### config.mk
export PLATFORM = ihp-sg13g2
export DESIGN_NAME = fifo_axis_tx_flat
export DESIGN_NICKNAME = d
export VERILOG_FILES = /design/src/rtl/fifo_axis_tx_pkg.sv /design/src/rtl/fifo_axis_tx_if.sv /design/src/rtl/axis_skid_buf3.sv /design/src/rtl/fifo_axis_tx.sv /design/src/flat_wrapper.sv
export SDC_FILE = /design/constraint.sdc
export NUM_CORES = 1
export LEC_CHECK = 0
export BUFFER_PORTS_ARGS = -buffer_cell sg13g2_buf_1
export CAP_MARGIN = 25
export CORE_ASPECT_RATIO = 1.75
export CORE_UTILIZATION = 58
export CTS_BUF_LIST = sg13g2_buf_16
export DETAILED_ROUTE_END_ITERATION = 6
export GPL_TIMING_DRIVEN = 0
export PLACE_DENSITY = 0.81
export SLEW_MARGIN = 20
export SYNTH_ARGS = -nofsm -noshare
export SYNTH_HDL_FRONTEND = slang
export SYNTH_SLANG_ARGS = --single-unit
### constraint.sdc
create_clock -name rd_clk -period 1.5 [get_ports rd_clk]
set_input_delay 0.15 -clock rd_clk [delete_from_list [all_inputs] [get_ports rd_clk]]
set_output_delay 0.15 -clock rd_clk [all_outputs]
set_load 0.02 [all_outputs]
### src/rtl/fifo_axis_tx_pkg.sv
// rtl/fifo_axis_tx_pkg.sv - shared FSM type and buffer constants for fifo_axis_tx
//
// Purpose: holds the IDLE/RUN/DRAIN state type, the output buffer depth and
// the ring-pointer increment used by the buffer. No ports.
package fifo_axis_tx_pkg;

  typedef enum logic [1:0] {
    IDLE  = 2'd0,
    RUN   = 2'd1,
    DRAIN = 2'd2
  } state_e;

  localparam int BUF_DEPTH = 3;

  // Ring pointer advance for a depth that is not a power of two.
  function automatic logic [1:0] ptr_next(input logic [1:0] p);
    return (p == 2'(BUF_DEPTH - 1)) ? 2'd0 : p + 2'd1;
  endfunction

endpackage

### src/rtl/fifo_axis_tx_if.sv
// rtl/fifo_axis_tx_if.sv - AXI-stream style output bundle for fifo_axis_tx
//
// Purpose: groups the output stream handshake.
// Signals: tdata (DATA_WIDTH), tvalid, tready, tlast.
// Modports: master drives tdata/tvalid/tlast, slave drives tready.
interface fifo_axis_tx_if #(
  parameter int DATA_WIDTH = 16
);

  logic [DATA_WIDTH-1:0] tdata;
  logic                  tvalid;
  logic                  tready;
  logic                  tlast;

  modport master (output tdata, output tvalid, output tlast, input tready);
  modport slave  (input tdata, input tvalid, input tlast, output tready);

endinterface

### src/rtl/axis_skid_buf3.sv
// rtl/axis_skid_buf3.sv - 3-entry output buffer for fifo_axis_tx
//
// Purpose: small ring buffer between the FIFO read pipeline and the stream.
// Ports:
//   clk_i, rst_n_i  clock, asynchronous active-low reset
//   push_i, data_i  write one word
//   pop_i           remove the head word (ignored when empty)
//   data_o          head word
//   occ_o           occupancy 0..3
module axis_skid_buf3
  import fifo_axis_tx_pkg::*;
#(
  parameter int DATA_WIDTH = 16
) (
  input  logic                  clk_i,
  input  logic                  rst_n_i,
  input  logic                  push_i,
  input  logic [DATA_WIDTH-1:0] data_i,
  input  logic                  pop_i,
  output logic [DATA_WIDTH-1:0] data_o,
  output logic [1:0]            occ_o
);

  logic [DATA_WIDTH-1:0] mem_q [BUF_DEPTH];
  logic [1:0]            wr_ptr_q, wr_ptr_d;
  logic [1:0]            rd_ptr_q, rd_ptr_d;
  logic [1:0]            occ_q, occ_d;
  logic                  do_push, do_pop;

  assign do_pop  = pop_i && (occ_q != 2'd0);
  // A full buffer still takes a push when the head leaves in the same cycle.
  assign do_push = push_i && ((occ_q != 2'(BUF_DEPTH)) || do_pop);

  always_comb begin
    wr_ptr_d = wr_ptr_q;
    rd_ptr_d = rd_ptr_q;
    occ_d    = occ_q;
    if (do_push) wr_ptr_d = ptr_next(wr_ptr_q);
    if (do_pop)  rd_ptr_d = ptr_next(rd_ptr_q);
    case ({do_push, do_pop})
      2'b10:   occ_d = occ_q + 2'd1;
      2'b01:   occ_d = occ_q - 2'd1;
      default: occ_d = occ_q;
    endcase
  end

  always_ff @(posedge clk_i or negedge rst_n_i) begin
    if (!rst_n_i) begin
      for (int i = 0; i < BUF_DEPTH; i++) mem_q[i] <= '0;
      wr_ptr_q <= 2'd0;
      rd_ptr_q <= 2'd0;
      occ_q    <= 2'd0;
    end else begin
      if (do_push) mem_q[wr_ptr_q] <= data_i;
      wr_ptr_q <= wr_ptr_d;
      rd_ptr_q <= rd_ptr_d;
      occ_q    <= occ_d;
    end
  end

  assign data_o = mem_q[rd_ptr_q];
  assign occ_o  = occ_q;

endmodule

### src/rtl/fifo_axis_tx.sv
// rtl/fifo_axis_tx.sv - drains an upstream FIFO into fixed-length stream packets
//
// Purpose: reads a registered-output FIFO and emits PKT_LEN-beat packets.
// Ports:
//   rd_clk, rd_rstn   clock, asynchronous active-low reset
//   en                1 = stream, 0 = finish current packet and stop
//   fifo_empty        upstream empty flag
//   fifo_rd_en        upstream read strobe (data returns next cycle)
//   fifo_rd_data      upstream registered read data
//   m_axis            output stream (master modport)
//   busy              FSM not IDLE
//   pkt_cnt           accepted packet count, only with FIFO_AXIS_PKT_CNT_EN
module fifo_axis_tx
  import fifo_axis_tx_pkg::*;
#(
  parameter int DATA_WIDTH = 16,
  parameter int PKT_LEN    = 256
) (
  input  logic                  rd_clk,
  input  logic                  rd_rstn,
  input  logic                  en,
  input  logic                  fifo_empty,
  output logic                  fifo_rd_en,
  input  logic [DATA_WIDTH-1:0] fifo_rd_data,
  fifo_axis_tx_if.master        m_axis,
  output logic                  busy
`ifdef FIFO_AXIS_PKT_CNT_EN
  ,
  output logic [31:0]           pkt_cnt
`endif
);

  localparam int               CNT_W    = $clog2(PKT_LEN);
  localparam logic [CNT_W-1:0] LAST_IDX = CNT_W'(PKT_LEN - 1);

  state_e           state_q, state_d;
  logic [CNT_W-1:0] rd_cnt_q, rd_cnt_d;
  logic [CNT_W-1:0] beat_cnt_q, beat_cnt_d;
  logic             inflight_q, inflight_d;
  logic [1:0]       occ;
  logic             rd_allowed;
  logic             beat_acc;

  assign beat_acc = m_axis.tvalid && m_axis.tready;

  // The word read last cycle is on fifo_rd_data now; inflight_q is its push.
  axis_skid_buf3 #(.DATA_WIDTH(DATA_WIDTH)) u_buf (
    .clk_i   (rd_clk),
    .rst_n_i (rd_rstn),
    .push_i  (inflight_q),
    .data_i  (fifo_rd_data),
    .pop_i   (beat_acc),
    .data_o  (m_axis.tdata),
    .occ_o   (occ)
  );

  assign m_axis.tvalid = (occ != 2'd0);
  // Beats leave in order, so the head's index is the accepted-beat count.
  assign m_axis.tlast  = m_axis.tvalid && (beat_cnt_q == LAST_IDX);

  always_comb begin
    state_d    = state_q;
    rd_cnt_d   = rd_cnt_q;
    beat_cnt_d = beat_cnt_q;
    rd_allowed = 1'b0;
    busy       = (state_q != IDLE);

    case (state_q)
      IDLE: begin
        if (en) state_d = RUN;
      end
      RUN: begin
        rd_allowed = 1'b1;
        if (!en) state_d = DRAIN;
      end
      DRAIN: begin
        // Keep reading only to complete the packet already started.
        rd_allowed = (rd_cnt_q != '0);
        if (en) begin
          state_d = RUN;
        end else if ((rd_cnt_q == '0) && (occ == 2'd0) && !inflight_q) begin
          state_d = IDLE;
        end
      end
      default: state_d = IDLE;
    endcase

    // Reserve a slot for the word in flight so the buffer can never overflow;
    // tready is deliberately not part of this term.
    fifo_rd_en = rd_allowed && !fifo_empty &&
                 (({1'b0, occ} + {2'b00, inflight_q}) <= 3'd2);
    inflight_d = fifo_rd_en;

    if (fifo_rd_en) rd_cnt_d = (rd_cnt_q == LAST_IDX) ? '0 : rd_cnt_q + CNT_W'(1);
    if (beat_acc)   beat_cnt_d = (beat_cnt_q == LAST_IDX) ? '0 : beat_cnt_q + CNT_W'(1);
  end

  always_ff @(posedge rd_clk or negedge rd_rstn) begin
    if (!rd_rstn) begin
      state_q    <= IDLE;
      rd_cnt_q   <= '0;
      beat_cnt_q <= '0;
      inflight_q <= 1'b0;
    end else begin
      state_q    <= state_d;
      rd_cnt_q   <= rd_cnt_d;
      beat_cnt_q <= beat_cnt_d;
      inflight_q <= inflight_d;
    end
  end

`ifdef FIFO_AXIS_PKT_CNT_EN
  logic [31:0] pkt_cnt_q;

  always_ff @(posedge rd_clk or negedge rd_rstn) begin
    if (!rd_rstn) begin
      pkt_cnt_q <= '0;
    end else if (beat_acc && m_axis.tlast) begin
      pkt_cnt_q <= pkt_cnt_q + 32'd1;
    end
  end

  assign pkt_cnt = pkt_cnt_q;
`endif

endmodule

### src/flat_wrapper.sv
// flat-port wrapper written by rule: the top's interface ports become plain ports
module fifo_axis_tx_flat import fifo_axis_tx_pkg::*;
#(
  parameter int DATA_WIDTH = 16,
  parameter int PKT_LEN    = 256
)
  (rd_clk, rd_rstn, en, fifo_empty, fifo_rd_en, fifo_rd_data, busy, m_axis_tdata, m_axis_tvalid, m_axis_tlast, m_axis_tready);
  fifo_axis_tx_if #(.DATA_WIDTH(DATA_WIDTH)) m_axis_i ();
  input  logic rd_clk;
  input  logic rd_rstn;
  input  logic en;
  input  logic fifo_empty;
  output logic fifo_rd_en;
  input  logic [DATA_WIDTH-1:0] fifo_rd_data;
  output logic busy;
  output wire logic [$bits(m_axis_i.tdata)-1:0] m_axis_tdata;
  output wire logic [$bits(m_axis_i.tvalid)-1:0] m_axis_tvalid;
  output wire logic [$bits(m_axis_i.tlast)-1:0] m_axis_tlast;
  input wire logic [$bits(m_axis_i.tready)-1:0] m_axis_tready;
  assign m_axis_tdata = m_axis_i.tdata;
  assign m_axis_tvalid = m_axis_i.tvalid;
  assign m_axis_tlast = m_axis_i.tlast;
  assign m_axis_i.tready = m_axis_tready;
  fifo_axis_tx #(.DATA_WIDTH(DATA_WIDTH), .PKT_LEN(PKT_LEN)) u_core (.rd_clk(rd_clk), .rd_rstn(rd_rstn), .en(en), .fifo_empty(fifo_empty), .fifo_rd_en(fifo_rd_en), .fifo_rd_data(fifo_rd_data), .m_axis(m_axis_i), .busy(busy));
endmodule
---- Word-level counts from Yosys, hierarchy flattened ----
Index checks and enable logic that the tools add are counted.
Widths: inputs -> output; s select.
operators by class
  add/subtract/negate cells ............... 7
  order comparisons ....................... 4
  equal/unequal tests ..................... 12
  muxes and demuxes ....................... 17
  bitwise operators ....................... 2
  reduce and logical (&&, ||, !) cells .... 20
operators with widths
  cell                 count
  $bwmux 48            1
  $mux 16              3
  $bmux 16 s2          1
  $demux 16 s2         1
  $add 8x1->8 const B  2
  $eq 8x8->1 const B   2
  $mux 8               2
  $mux 2               6
  $logic_and 1x1->1    9
  $eq 2x2->1 const B   4
  $logic_not 8->1      1
  $reduce_bool 8->1    1
  $add 2x1->2 const B  3
  $ge 3x3->1 const B   2
  $ne 2x2->1 const B   3
  $not 2->3            2
  $pmux 2 s3           1
  $reduce_bool 2->1    3
  $eq 2x1->1 const B   2
  $logic_not 2->1      2
  $pmux 2 s2           1
  $add 2x1->3          1
  $le 3x2->1 const B   1
  $lt 3x1->1 const B   1
  other kinds (6)      7
storage, ports and cells
  flip-flop bits (word level) ............. 73
  input bits .............................. 21
  output and inout port bits .............. 20
  word-level logic and storage cells ...... 72

---- Logic depth before layout (Yosys ltp) ----
Gate-level depths: netlist of the first run.
  depth in word-level cells ............... 7
  mapped depth ............................ 7
  gate-level depth less buffers ........... 4

---- Modules after synthesis ----
From an unflattened synthesis of the first run, not the netlist that was laid out.
unflattened totals
  cell total of the unflattened synthesis .. 278
  area, all modules ....................... 6127.2 µm²
modules (own cells, without submodules)
  module          times used  cells each  area each (µm²)  sequential area each (µm²)
  axis_skid_buf3  1           205         4599.5           2645.4
  fifo_axis_tx    1           73          1527.7           930.8

---- Worst setup path before layout of the first run ----
OpenSTA, ideal clock, no wires.
  path type ............................... register to register
  start point ............................. register u_core.u_buf.occ_q[1] (netlist: u_core.u_buf.occ_o[1])
  end point ............................... register u_core.u_buf.mem_q[39] (netlist name)
  setup time .............................. 122 ps
  data arrival time ....................... 894 ps
  required time ........................... 1378 ps
  slack ................................... 485 ps
  stages on the path, launching flop included .. 8
  buffers on the path ..................... 3
  period minus slack after synthesis ...... 1015 ps
  cell sequence ........................... dfrbpq_1 > buf_8 > nand2_2 > o21ai_1 > or3_1 > buf_8 > buf_16 > mux2_1
between the ends
  longest elaborated chain between the ends .. 5
  elaborated cells between the ends (all ways) .. 6
  classes of those cells .................. eq/ne: 1; reduce/logical: 5
ends and longest elaborated chain
  what                             line                                      RTL
  from (decl)                      axis_skid_buf3.sv:27                      logic [1:0] occ_q, occ_d;
  from (signal assigned)           axis_skid_buf3.sv:52                      occ_q <= 2'd0;
  from (signal assigned)           axis_skid_buf3.sv:57                      occ_q <= occ_d;
  $reduce_bool 2->1                axis_skid_buf3.sv:30, fifo_axis_tx.sv:57
  $logic_and 1x1->1                fifo_axis_tx.sv:44                        assign beat_acc = m_axis.tvalid && m_axis.tready;
  $logic_and 1x1->1                axis_skid_buf3.sv:30                      assign do_pop = pop_i && (occ_q != 2'd0);
  $logic_or 1x1->1 *               axis_skid_buf3.sv:32                      assign do_push = push_i && ((occ_q != 2'(BUF_DEPTH)) || do_pop);
  $logic_and 1x1->1 *              axis_skid_buf3.sv:32
  to (signal, indexed assignment)  axis_skid_buf3.sv:54                      if (do_push) mem_q[wr_ptr_q] <= data_i;
  to (decl)                        axis_skid_buf3.sv:24                      logic [DATA_WIDTH-1:0] mem_q [BUF_DEPTH];
Every way passes the cells marked *; elsewhere a longest branch is shown, timed or not.
A chain may end at the register's enable or synchronous reset.

---- Worst setup path in the final report of the first run ----
  start point ............................. register u_core.u_buf.occ_q[1] (netlist: u_core.u_buf.occ_o[1])
  end point ............................... register u_core.u_buf.mem_q[28] (netlist name)
Same word-level chain as after synthesis.

==> results.txt, run 1 <==
----------------------------------------------------
[Clocking]
  Clock-pin slew reported for the worst setup and hold paths after clock tree synthesis ... 20 ps
  Clock tree root driver cell ... sg13g2_buf_16
  Total clock sinks ... 73
  CTS max path bufs ... 2
  Clock tree from TritonCTS ... built
  Clock latency of the later-clocked register in the worst-skew pair ... 210 ps
  Hold-fix buffers at CTS ... 0
  CTS H-Tree Depth ... 4
  Clock buffers created by TritonCTS ... 17

[STA]
  Worst slew margin relative to its limit ... 0.869
  Timing-limited maximum frequency ... 0.693 GHz
  Number of max-fanout violations in the final report ... 1
  Number of failing setup endpoints in the final timing report ... 0
  Max-slew violation count ... 0
  Clk_skew ... 5.39 ps
  Slew @ Worst Pin ... 327 ps
  Minimum setup slack in the final design ... 57.6 ps
  Final Critical Period ... 1440 ps
  Period utilisation layout ... 0.962
  Number of hold-slack violations in the final timing report ... 0

[Floorplanning]
  Placeable core region ... 10,200 µm²
  Top-level I/O count ... 41
  Std-Cell Rows ... 35
  Die X-Extent ... 113 µm
  Initial core utilization ... 0.602
  Number of tap cells added at floorplan ... 0
  Die Area ... 19,300 µm²
  Die boundary height ... 171 µm

[Yosys]
  Synthesized instance count ... 284
  Primary FF master, synth ... sg13g2_dfrbpq_1
  Netlist cell types ... 27
  Dominant combinational cell family by area after synthesis ... multiplexers
  Post-synthesis simple-gate area fraction ... 0.119
  Share of synthesized area spent on multiplexers ... 0.144
  Sequential cell area fraction in the yosys report ... 0.581
  Post-synthesis xor/xnor area fraction ... 0.0425
  Fraction of synthesized cell area taken by the top area cell type ... 0.581
  Synth Cell Area ... 6150 µm²
  Library cell with the highest instance count after synthesis ... sg13g2_dfrbpq_1
  Total of flip-flops plus latches after synthesis ... 73
  Avg Synthesized Cell Area ... 21.7 µm²
  Main area contributors after synthesis ... sg13g2_dfrbpq_1 58%, sg13g2_mux2_1 12%, sg13g2_nand2_1 3.4%
  Nets in the synthesized netlist ... 305
  Synth area leader ... sg13g2_dfrbpq_1
  Synthesis warning total ... 1
  Share of the synthesized area in compound gates (AO/OA/AOI/OAI) ... 0.0640
  Leading cell types by count after synthesis ... 73 x sg13g2_dfrbpq_1, 41 x sg13g2_mux2_1, 29 x sg13g2_nand2_1, 22 x sg13g2_nor2b_1, 22 x sg13g2_o21ai_1

[Worst setup path]
  Maximum fanout along the worst path ... 8
  Startpoint Class ... register
  Crit path buf inv count ... 5
  Startpoint of the worst-slack reg-to-reg timing path ... u_core.u_buf.occ_o[1]$_DFFE_PN0P_
  Worst reg2reg path endpoint ... u_core.u_buf.mem_q[28]$_DFFE_PN0P_
  Slowest stage cell, crit path ... sg13g2_o21ai_1
  Cells along the critical path ... buf_8, buf_2, nand2_2, o21ai_1, nand2b_1, buf_8, buf_16, buf_2, mux2_1
  Critical Path Max Stage Delay ... 220 ps
  Data arrival, critical path ... 1530 ps
  Data required time of the critical path ... 1590 ps
  FF-to-FF setup slack ... 60 ps
  Classification of the worst setup path ... register to register
  Category of cells accounting for the largest share of critical-path delay ... buffers and inverters
  Type of destination of the critical path ... register
  Worst-case reg-to-reg path depth ... 9

[Placed design]
  Half-perimeter wire length after placement ... 7940 µm
  I/O Buffers ... 40
  Final RePlAce weighted congestion ... 0.456
  Worst setup timing slack at the placement stage ... -104 ps

[Global route]
  First-pass GRT wire length ... 16,700 µm
  Largest net degree at the start of global routing ... 17
  Number of antenna violations at the first check in global routing ... 0
  Vias in the first global route ... 2,478
  Global-route total usage across every layer ... 0.0797
  Overflow after GRT ... 0

[Run status]
  Violations in the final reports ... max-fanout violations
  Status ... finished with violations

[Route]
  Overall routed net length ... 10,600 µm
  Post-detailed-route wirelength per cell ... 28.4 µm
  Post-detailed-route DRC marker count ... 0
  Routed Antenna Nets ... 0
  Number of design-rule violations left by the first detailed-router iteration ... 108
  Number of search-and-repair iterations in the first detailed-routing pass ... 4
  Total number of vias ... 2,341
  Routed via count divided by cell count ... 6.26

[Hold path]
  Hold-critical path endpoint ... u_core.state_q[1]$_DFFE_PN0P_
  Hold path startpoint ... en
  Worst hold path stage count ... 2
  Class of the tightest hold or removal check ... input pin to register

[Power]
  Power per cell area ... 1120 nW/µm²
  Worst ir drop on vdd ... 0.00452 V
  Reported leakage power ... 0.241 µW
  Final Total Pwr ... 8390 µW

[Final layout]
  Number of nets in the finished design ... 390
  Area used by sequential logic in the layout ... 3580 µm²
  Fraction of layout instances using a drive strength above 1 ... 0.123
  Layout overhead on the synthesized area ... 21.5%
  Area of combinational cells with multiple inputs ... 2270 µm²
  Core occupancy in the finished layout ... 0.731
  Filler cell count in the final layout ... 408
  Diode count ... 0

[Flow run]
  Count of maximum capacitance violations ... 0

----------------------------------------------------
[state kept, by name (all words and copies together) (netlist names)]
register and count:
u_core.inflight_q 1, u_core.u_buf.wr_ptr_q 2, u_core.u_buf.occ_o 2, u_core.u_buf.rd_ptr_q 2, u_core.state_q 2, u_core.beat_cnt_q 8, u_core.u_buf.mem_q 48, u_core.rd_cnt_q 8
[layer usage]
metal	vias to the layer above	GRT usage	wire length [µm]
Metal2	1082	0.230	6430
Metal1	1210	-	-
Metal4	4	0.00197	324
Metal3	45	0.102	3880
Metal5	-	0	2
[final cells by class]
cell class              count  area share
flip-flops and latches     73       0.478
multi-input cells         193       0.304
clock inverters             7     0.00510
clock buffers              17       0.103
repair buffers             66      0.0680
inverters                   3     0.00218
plain buffers              15      0.0391
[per-stage QoR]
stage | setup TNS [ps] | area, µm² | std cells | hold WS (ps)
2_1_floorplan | 0 | 6150 | 284 | 206
3_3_place_gp | -40510 | 6440 | 324 | 269
3_5_place_dp | -1860 | 6620 | 348 | 274
4_1_cts | 0 | 7450 | 373 | 58.7
5_1_grt | -30.6 | 7480 | 374 | 86.4
6_report | 0 | 7480 | 374 | 70.3
[kinds of logic (layout without fill, tap and decap cells)]
| kind of cell | after synthesis | after routing |
|---|---|---|
| and+or+nand+nor | 84 | 84 |
| buffers and inverters | 18 | 108 |
| DFF | 73 | 73 |
| muxes | 48 | 48 |
| AOI/OAI and AO/OA | 43 | 43 |
| xor gates and xnor gates | 18 | 18 |
[timing repair]
item | CTS | global route
setup buffers | 1 | 1
pin swaps | 0 | 2
endpoints found under the setup margin | 30 | 36
gates cloned | 0 | 0
resized for setup | 6 | 7
[where the power goes]
group | internal (µW) | switching [µW]
Sequential | 3800 | 345
Clock | 1650 | 655
Combinational | 978 | 965
Total | 6420 | 1970
[placed cells by master, fill, tap and decap left out]
master / n
sg13g2_buf_4: 2
sg13g2_buf_1: 62
sg13g2_nand2_1: 29
sg13g2_buf_2: 10
sg13g2_and2_1: 2
sg13g2_nand2b_1: 5
sg13g2_mux2_1: 41
sg13g2_dfrbpq_1: 73
sg13g2_a21oi_1: 20
sg13g2_or2_1: 1
sg13g2_buf_16: 20
sg13g2_nand4_1: 4
sg13g2_and4_1: 2
sg13g2_nor3_1: 4
sg13g2_buf_8: 4
sg13g2_nor4_1: 2
sg13g2_nand3_1: 6
sg13g2_or3_1: 1
sg13g2_o21ai_1: 22
sg13g2_nand2_2: 1
sg13g2_nor2_1: 4
sg13g2_nor2b_1: 21
sg13g2_xor2_1: 5
sg13g2_a21o_1: 1
sg13g2_or2_2: 1
sg13g2_inv_1: 10
sg13g2_nor2b_2: 1
sg13g2_xnor2_1: 13
sg13g2_mux2_2: 7
[how the worst max path moves through the flow]
stage                                          to  depth (start not counted)                               from
2_1_floorplan  u_core.u_buf.mem_q[39]$_DFFE_PN0P_                          7  u_core.u_buf.occ_o[1]$_DFFE_PN0P_
3_3_place_gp   u_core.u_buf.mem_q[37]$_DFFE_PN0P_                          1                            rd_rstn
3_5_place_dp   u_core.u_buf.mem_q[13]$_DFFE_PN0P_                          9  u_core.u_buf.occ_o[1]$_DFFE_PN0P_
4_1_cts        u_core.u_buf.mem_q[45]$_DFFE_PN0P_                          9  u_core.u_buf.occ_o[1]$_DFFE_PN0P_
5_1_grt        u_core.u_buf.mem_q[29]$_DFFE_PN0P_                          9  u_core.u_buf.occ_o[1]$_DFFE_PN0P_
6_report       u_core.u_buf.mem_q[28]$_DFFE_PN0P_                          9  u_core.u_buf.occ_o[1]$_DFFE_PN0P_
Note: power is estimated with default switching activity, not from simulation.
==> inputs of run 2 (changes only) <==
- PLACE_DENSITY: 0.81 -> default
- PLACE_DENSITY_LB_ADDON: default -> 0.3
==> run 2 against run 1 <==
The flow still finishes with violations (max-fanout violations). Final area is 0.27% higher. First-iteration DRC count increased by 18%. Die area is the same. Utilization is 0.20 points higher. Maximum frequency decreased by 0.82%. Sequential share of layout area shrank 0.13 points. Total power increased by 0.38%. Hold slack gained 1.1 ps.
==> results.txt, run 2 (synthesis gave the netlist of run 1 again) <==
----------------------------------------------------
[Power]
  Switching share of total power ... 0.237
  Proportion of power drawn by flip-flops and latches ... 0.493
  Switching Power ... 1990 µW
  Combinational share of power ... 0.234
  Reported leakage power ... 0.239 µW
  Worst ir drop on vdd ... 0.00641 V
  Internal power consumption ... 6430 µW
  Power per cell area ... 1120 nW/µm²
  Proportion of power drawn by the clock network ... 0.274

[Worst setup path]
  Startpoint Class ... register
  Critical Path Max Stage Delay ... 190 ps
  Cells along the critical path ... buf_8, buf_2, nand2_2, o21ai_1, buf_2, buf_1, or3_1, buf_8, buf_16, buf_2, mux2_1
  Type of destination of the critical path ... register
  Startpoint of the worst-slack reg-to-reg timing path ... u_core.u_buf.occ_o[1]$_DFFE_PN0P_
  Cell seen most often among critical-path stages ... sg13g2_buf_2
  Worst reg2reg path endpoint ... u_core.u_buf.mem_q[41]$_DFFE_PN0P_
  Classification of the worst setup path ... register to register
  Worst-case reg-to-reg path depth ... 11
  Slowest stage cell, crit path ... sg13g2_mux2_1
  Maximum fanout along the worst path ... 8
  Data required time of the critical path ... 1590 ps
  FF-to-FF setup slack ... 50 ps
  Data arrival, critical path ... 1540 ps

[Route]
  Total number of vias ... 2,374
  Overall routed net length ... 11,000 µm
  Post-detailed-route DRC marker count ... 0
  Routed via count divided by cell count ... 6.30
  Post-detailed-route wirelength per cell ... 29.1 µm
  Number of search-and-repair iterations in the first detailed-routing pass ... 4
  Routed Antenna Nets ... 0
  Number of design-rule violations left by the first detailed-router iteration ... 127

[Flow run]
  Count of maximum capacitance violations ... 0

[Clocking]
  CTS H-Tree Depth ... 4
  Clock tree root driver cell ... sg13g2_buf_16
  Clock latency of the later-clocked register in the worst-skew pair ... 210 ps
  CTS max path bufs ... 2
  Clock buffers created by TritonCTS ... 17
  Hold-fix buffers at CTS ... 0
  Clock-pin slew reported for the worst setup and hold paths after clock tree synthesis ... 20 ps
  Total clock sinks ... 73
  Clock tree from TritonCTS ... built

[Final layout]
  Top library cells by usage in the layout, fill and taps aside ... 73 x sg13g2_dfrbpq_1, 63 x sg13g2_buf_1, 41 x sg13g2_mux2_1
  Layout overhead on the synthesized area ... 21.8%
  Number of nets in the finished design ... 393
  Diode count ... 0
  Largest register by flop count ... u_core.u_buf.mem_q
  Filler cell count in the final layout ... 406
  Most common cell after layout, fill and taps aside ... sg13g2_dfrbpq_1
  Post-layout instance area ... 7500 µm²
  Max reg flops ... 48
  Fraction of layout instances using a drive strength above 1 ... 0.127
  Core occupancy in the finished layout ... 0.733
  Biggest regs ... u_core.u_buf.mem_q: 48 flops, u_core.beat_cnt_q: 8 flops, u_core.rd_cnt_q: 8 flops

[STA]
  Number of failing setup endpoints in the final timing report ... 0
  Worst slew margin relative to its limit ... 0.874
  Number of max-fanout violations in the final report ... 1
  Final Critical Period ... 1450 ps
  Setup repair after global routing missed its margin ... no
  Number of hold-slack violations in the final timing report ... 0
  Minimum setup slack in the final design ... 45.6 ps
  Timing-limited maximum frequency ... 0.688 GHz
  Period utilisation layout ... 0.970
  Slew @ Worst Pin ... 316 ps
  Post-route setup TNS ... 0 ps
  Max-slew violation count ... 0
  Worst hold slack ... 71.4 ps
  Clk_skew ... 9.73 ps

[Floorplanning]
  Top-level I/O count ... 41
  Number of tap cells added at floorplan ... 0
  Placeable core region ... 10,200 µm²
  Die Area ... 19,300 µm²
  Die boundary height ... 171 µm
  Std-Cell Rows ... 35
  Initial core utilization ... 0.602
  Die X-Extent ... 113 µm

[Global route]
  Vias in the first global route ... 2,493
  Overflow after GRT ... 0
  Global-route total usage across every layer ... 0.0848
  Number of antenna violations at the first check in global routing ... 0
  First-pass GRT wire length ... 17,400 µm
  Largest net degree at the start of global routing ... 17

[Hold path]
  Hold-critical path endpoint ... u_core.state_q[1]$_DFFE_PN0P_
  Worst hold path stage count ... 2
  Hold path startpoint ... en
  Class of the tightest hold or removal check ... input pin to register

[Placed design]
  Final RePlAce weighted congestion ... 0.464
  Dpl cell area ... 6610 µm²
  Half-perimeter wire length after placement ... 7680 µm
  Worst setup timing slack at the placement stage ... -97.2 ps
  I/O Buffers ... 40

[Run status]
  Status ... finished with violations
  Violations in the final reports ... max-fanout violations

----------------------------------------------------
## run 2: cell types whose count changed in the layout (fill, tap and decap cells not counted), sizes merged
cell,change
buf,+3
## run 2: cell type report
class,count,area [µm²],area share
clock inverters,7,38.1,0.00508
flip-flops and latches,73,3580,0.477
clock buffers,17,771,0.103
repair buffers,69,528,0.0704
plain buffers,15,292,0.0390
multi-input cells,193,2270,0.303
inverters,3,16.3,0.00218
## run 2: routing by layer
layer   up-vias  wire [µm]  global-route usage
Metal4        0        272             0.00172
Metal2     1103       6740               0.246
Metal3       45       3940               0.108
Metal1     1226          -                   -
Metal5        -          0                   0
## run 2: how the worst max path moves through the flow
stage	startpoint	end	slack, ps	cells past startpoint
after CTS	u_core.u_buf.rd_ptr_q[1]$_DFFE_PN0P_	m_axis_tdata[10]	10	6
final	u_core.u_buf.occ_o[1]$_DFFE_PN0P_	u_core.u_buf.mem_q[41]$_DFFE_PN0P_	50	11
after floorplan	u_core.u_buf.occ_o[1]$_DFFE_PN0P_	u_core.u_buf.mem_q[39]$_DFFE_PN0P_	480	7
after global routing	u_core.u_buf.rd_ptr_q[0]$_DFFE_PN0P_	m_axis_tdata[10]	0.2	8
after detailed placement	u_core.u_buf.occ_o[1]$_DFFE_PN0P_	u_core.u_buf.mem_q[15]$_DFFE_PN0P_	-100	9
after global placement	rd_rstn	u_core.u_buf.mem_q[3]$_DFFE_PN0P_	-600	1
## run 2: critical path: cells and delay by family (launching register included)
family	cells	cell delay, ps
compound gates	1	110
buf+inv	7	710
flops	1	180
mux	1	190
simple gates	2	160
## run 2: per-stage QoR
| step | power (µW) | instances |
|---|---|---|
| 6_report | 8420 | 377 |
| 4_1_cts | 8440 | 375 |
| 3_5_place_dp | 6040 | 347 |
| 2_1_floorplan | 5430 | 284 |
| 3_3_place_gp | 5930 | 324 |
| 5_1_grt | 8770 | 377 |
## run 2: what timing repair did
action	in CTS	in global routing
hold endpoints to repair	0	0
pin swaps	1	1
endpoints found under the setup margin	35	28
setup buffers	4	2
resized for setup	9	4
## run 2: power by group through the flow
stage                     Sequential, µW  Combinational [µW]  Clock [µW]
after floorplan                     4040                1380           0
after global placement              4130                1800           0
after detailed placement            4150                1900           0
after CTS                           4150                1970        2320
after global routing                4220                2140        2410
final                               4150                1970        2310
==> inputs of run 3 (changes only) <==
- BUFFER_PORTS_ARGS: -buffer_cell sg13g2_buf_1 -> default
- CORE_UTILIZATION: 58 -> 61
- DONT_BUFFER_PORTS: default -> 1
==> run 3 against run 2 <==
The flow still finishes with violations (max-fanout violations). Largest power group unchanged. Total power is 3.2% lower. Cell count shrank 14%. Final area is 5.2% lower. Sequential share of layout area rose by 2.6 points. Maximum frequency grew 3.6%. Global-route usage down 0.78 points. Wire length shrank 12%. Sequential cell count did not move. Critical path type is now register to primary output. Die area shrank 3.7%. Sequential power is essentially flat. Register-to-register slack improved by 60 ps. Worst setup slack better by 50 ps.
==> results.txt, run 3 (synthesis gave the netlist of run 1 again) <==
----------------------------------------------------
[Run status]
  Status ... finished with violations
  Violations in the final reports ... max-fanout violations

[Route]
  Number of design-rule violations left by the first detailed-router iteration ... 108
  Routed Antenna Nets ... 0
  Post-detailed-route DRC marker count ... 0
  Overall routed net length ... 9640 µm
  Number of search-and-repair iterations in the first detailed-routing pass ... 4
  Total number of vias ... 2,094
  Routed via count divided by cell count ... 6.48
  Post-detailed-route wirelength per cell ... 29.8 µm

[STA]
  Period utilisation layout ... 0.936
  Number of max-fanout violations in the final report ... 1
  Timing-limited maximum frequency ... 0.712 GHz
  Clk_skew ... 7.03 ps
  Setup repair after global routing missed its margin ... no
  Max-slew violation count ... 0
  Number of failing setup endpoints in the final timing report ... 0
  Minimum setup slack in the final design ... 95.7 ps
  Worst slew margin relative to its limit ... 0.875
  Worst hold slack ... 22.1 ps
  Slew @ Worst Pin ... 314 ps
  Number of hold-slack violations in the final timing report ... 0
  Final Critical Period ... 1400 ps

[Worst setup path]
  Type of destination of the critical path ... primary output
  Classification of the worst setup path ... register to primary output
  Maximum fanout along the worst path ... 8
  Worst-case reg-to-reg path depth ... 10
  Destination of the critical timing path ... m_axis_tdata[7]
  Startpoint of the worst-slack reg-to-reg timing path ... u_core.u_buf.occ_o[1]$_DFFE_PN0P_
  Data arrival, critical path ... 1250 ps
  FF-to-FF setup slack ... 110 ps
  Data required time of the critical path ... 1350 ps
  Worst reg2reg path endpoint ... u_core.u_buf.mem_q[40]$_DFFE_PN0P_
  Startpoint Class ... register
  Source of the critical timing path ... u_core.u_buf.rd_ptr_q[1]$_DFFE_PN0P_

[Global route]
  Global-route total usage across every layer ... 0.0770
  Largest net degree at the start of global routing ... 74
  Number of antenna violations at the first check in global routing ... 0
  Overflow after GRT ... 0
  Vias in the first global route ... 2,181
  First-pass GRT wire length ... 15,200 µm

[Floorplanning]
  Die Area ... 18,600 µm²
  Placeable core region ... 9690 µm²
  Top-level I/O count ... 41
  Number of tap cells added at floorplan ... 0
  Initial core utilization ... 0.635
  Std-Cell Rows ... 34
  Die boundary height ... 168 µm
  Die X-Extent ... 111 µm

[Clocking]
  Total clock sinks ... 73
  CTS max path bufs ... 2
  Clock tree from TritonCTS ... built
  CTS H-Tree Depth ... 4
  Clock-pin slew reported for the worst setup and hold paths after clock tree synthesis ... 20 ps
  Clock buffers created by TritonCTS ... 17
  Clock tree root driver cell ... sg13g2_buf_16
  Clock latency of the later-clocked register in the worst-skew pair ... 210 ps

[Placed design]
  Half-perimeter wire length after placement ... 6680 µm
  Final RePlAce weighted congestion ... 0.462
  Worst setup timing slack at the placement stage ... -99.2 ps
  Dpl cell area ... 6230 µm²
  I/O Buffers ... 0
  Cell Count Post-Placement ... 295

[Final layout]
  Most common cell after layout, fill and taps aside ... sg13g2_dfrbpq_1
  Number of nets in the finished design ... 339
  Top library cells by usage in the layout, fill and taps aside ... 73 x sg13g2_dfrbpq_1, 41 x sg13g2_mux2_1, 29 x sg13g2_nand2_1
  Largest register by flop count ... u_core.u_buf.mem_q
  Biggest regs ... u_core.u_buf.mem_q: 48 flops, u_core.beat_cnt_q: 8 flops, u_core.rd_cnt_q: 8 flops
  Final standard cell count with taps included and fillers excluded ... 323
  Post-layout instance area ... 7110 µm²
  Layout overhead on the synthesized area ... 15.4%
  Fraction of layout instances using a drive strength above 1 ... 0.146
  Diode count ... 0
  Max reg flops ... 48

[Flow run]
  Count of maximum capacitance violations ... 0

[Power]
  Power per cell area ... 1150 nW/µm²
  Reported leakage power ... 0.227 µW
  Worst ir drop on vdd ... 0.0101 V
  Final Total Pwr ... 8150 µW

[Hold path]
  Class of the tightest hold or removal check ... input pin to register

----------------------------------------------------
-- run 3: layout make-up --
type | count | area, µm²
sequential | 73 | 3580
fill | 384 | 2580
multi-input combinational | 193 | 2270
clock buffer | 17 | 771
buffer | 15 | 292
timing repair buffer | 15 | 138
clock inverter | 7 | 38.1
inverter | 3 | 16.3
-- run 3: power breakdown --
part	total, µW	internal (µW)	switching [µW]
combinational	1720	865	855
sequential	4140	3800	342
clock	2290	1650	643
total	8150	6310	1840
-- run 3: timing repair --
item,CTS,global route
endpoints found under the hold margin,1,0
gates resized for setup,6,5
pin swaps,2,4
setup buffers,1,2
hold buffers,1,0
endpoints found under the setup margin,33,31
-- run 3: worst max-delay path, cell delays in order, from the launching register on --
cell and delay, ps:
sg13g2_dfrbpq_1 180, sg13g2_buf_1 130, sg13g2_buf_2 170, sg13g2_buf_1 130
sg13g2_buf_1 220, sg13g2_o21ai_1 220
-- run 3: worst min path at each step --
stage                               endpoint  slack, ps  start  cells after the start
2_1_floorplan  u_core.state_q[1]$_DFFE_PN0P_        210     en                      1
3_3_place_gp   u_core.state_q[1]$_DFFE_PN0P_        210     en                      1
3_5_place_dp   u_core.state_q[1]$_DFFE_PN0P_        210     en                      1
4_1_cts        u_core.state_q[0]$_DFFE_PN0P_         10     en                      2
5_1_grt        u_core.state_q[0]$_DFFE_PN0P_          4     en                      2
6_report       u_core.state_q[0]$_DFFE_PN0P_         20     en                      2
-- run 3: metal layers --
layer   share of wire  track usage  wire length [µm]
Metal2           0.60        0.217              5780
Metal3           0.39        0.105              3740
Metal4          0.012            0               118
Metal5              0            0                 0
-- run 3: through the flow --
stage               TNS [ps]  utilization
floorplan                  0            -
CTS                    -4.12        0.731
detailed placement     -1930        0.644
global placement           0        0.635
global route               0        0.734
finish                     0        0.734
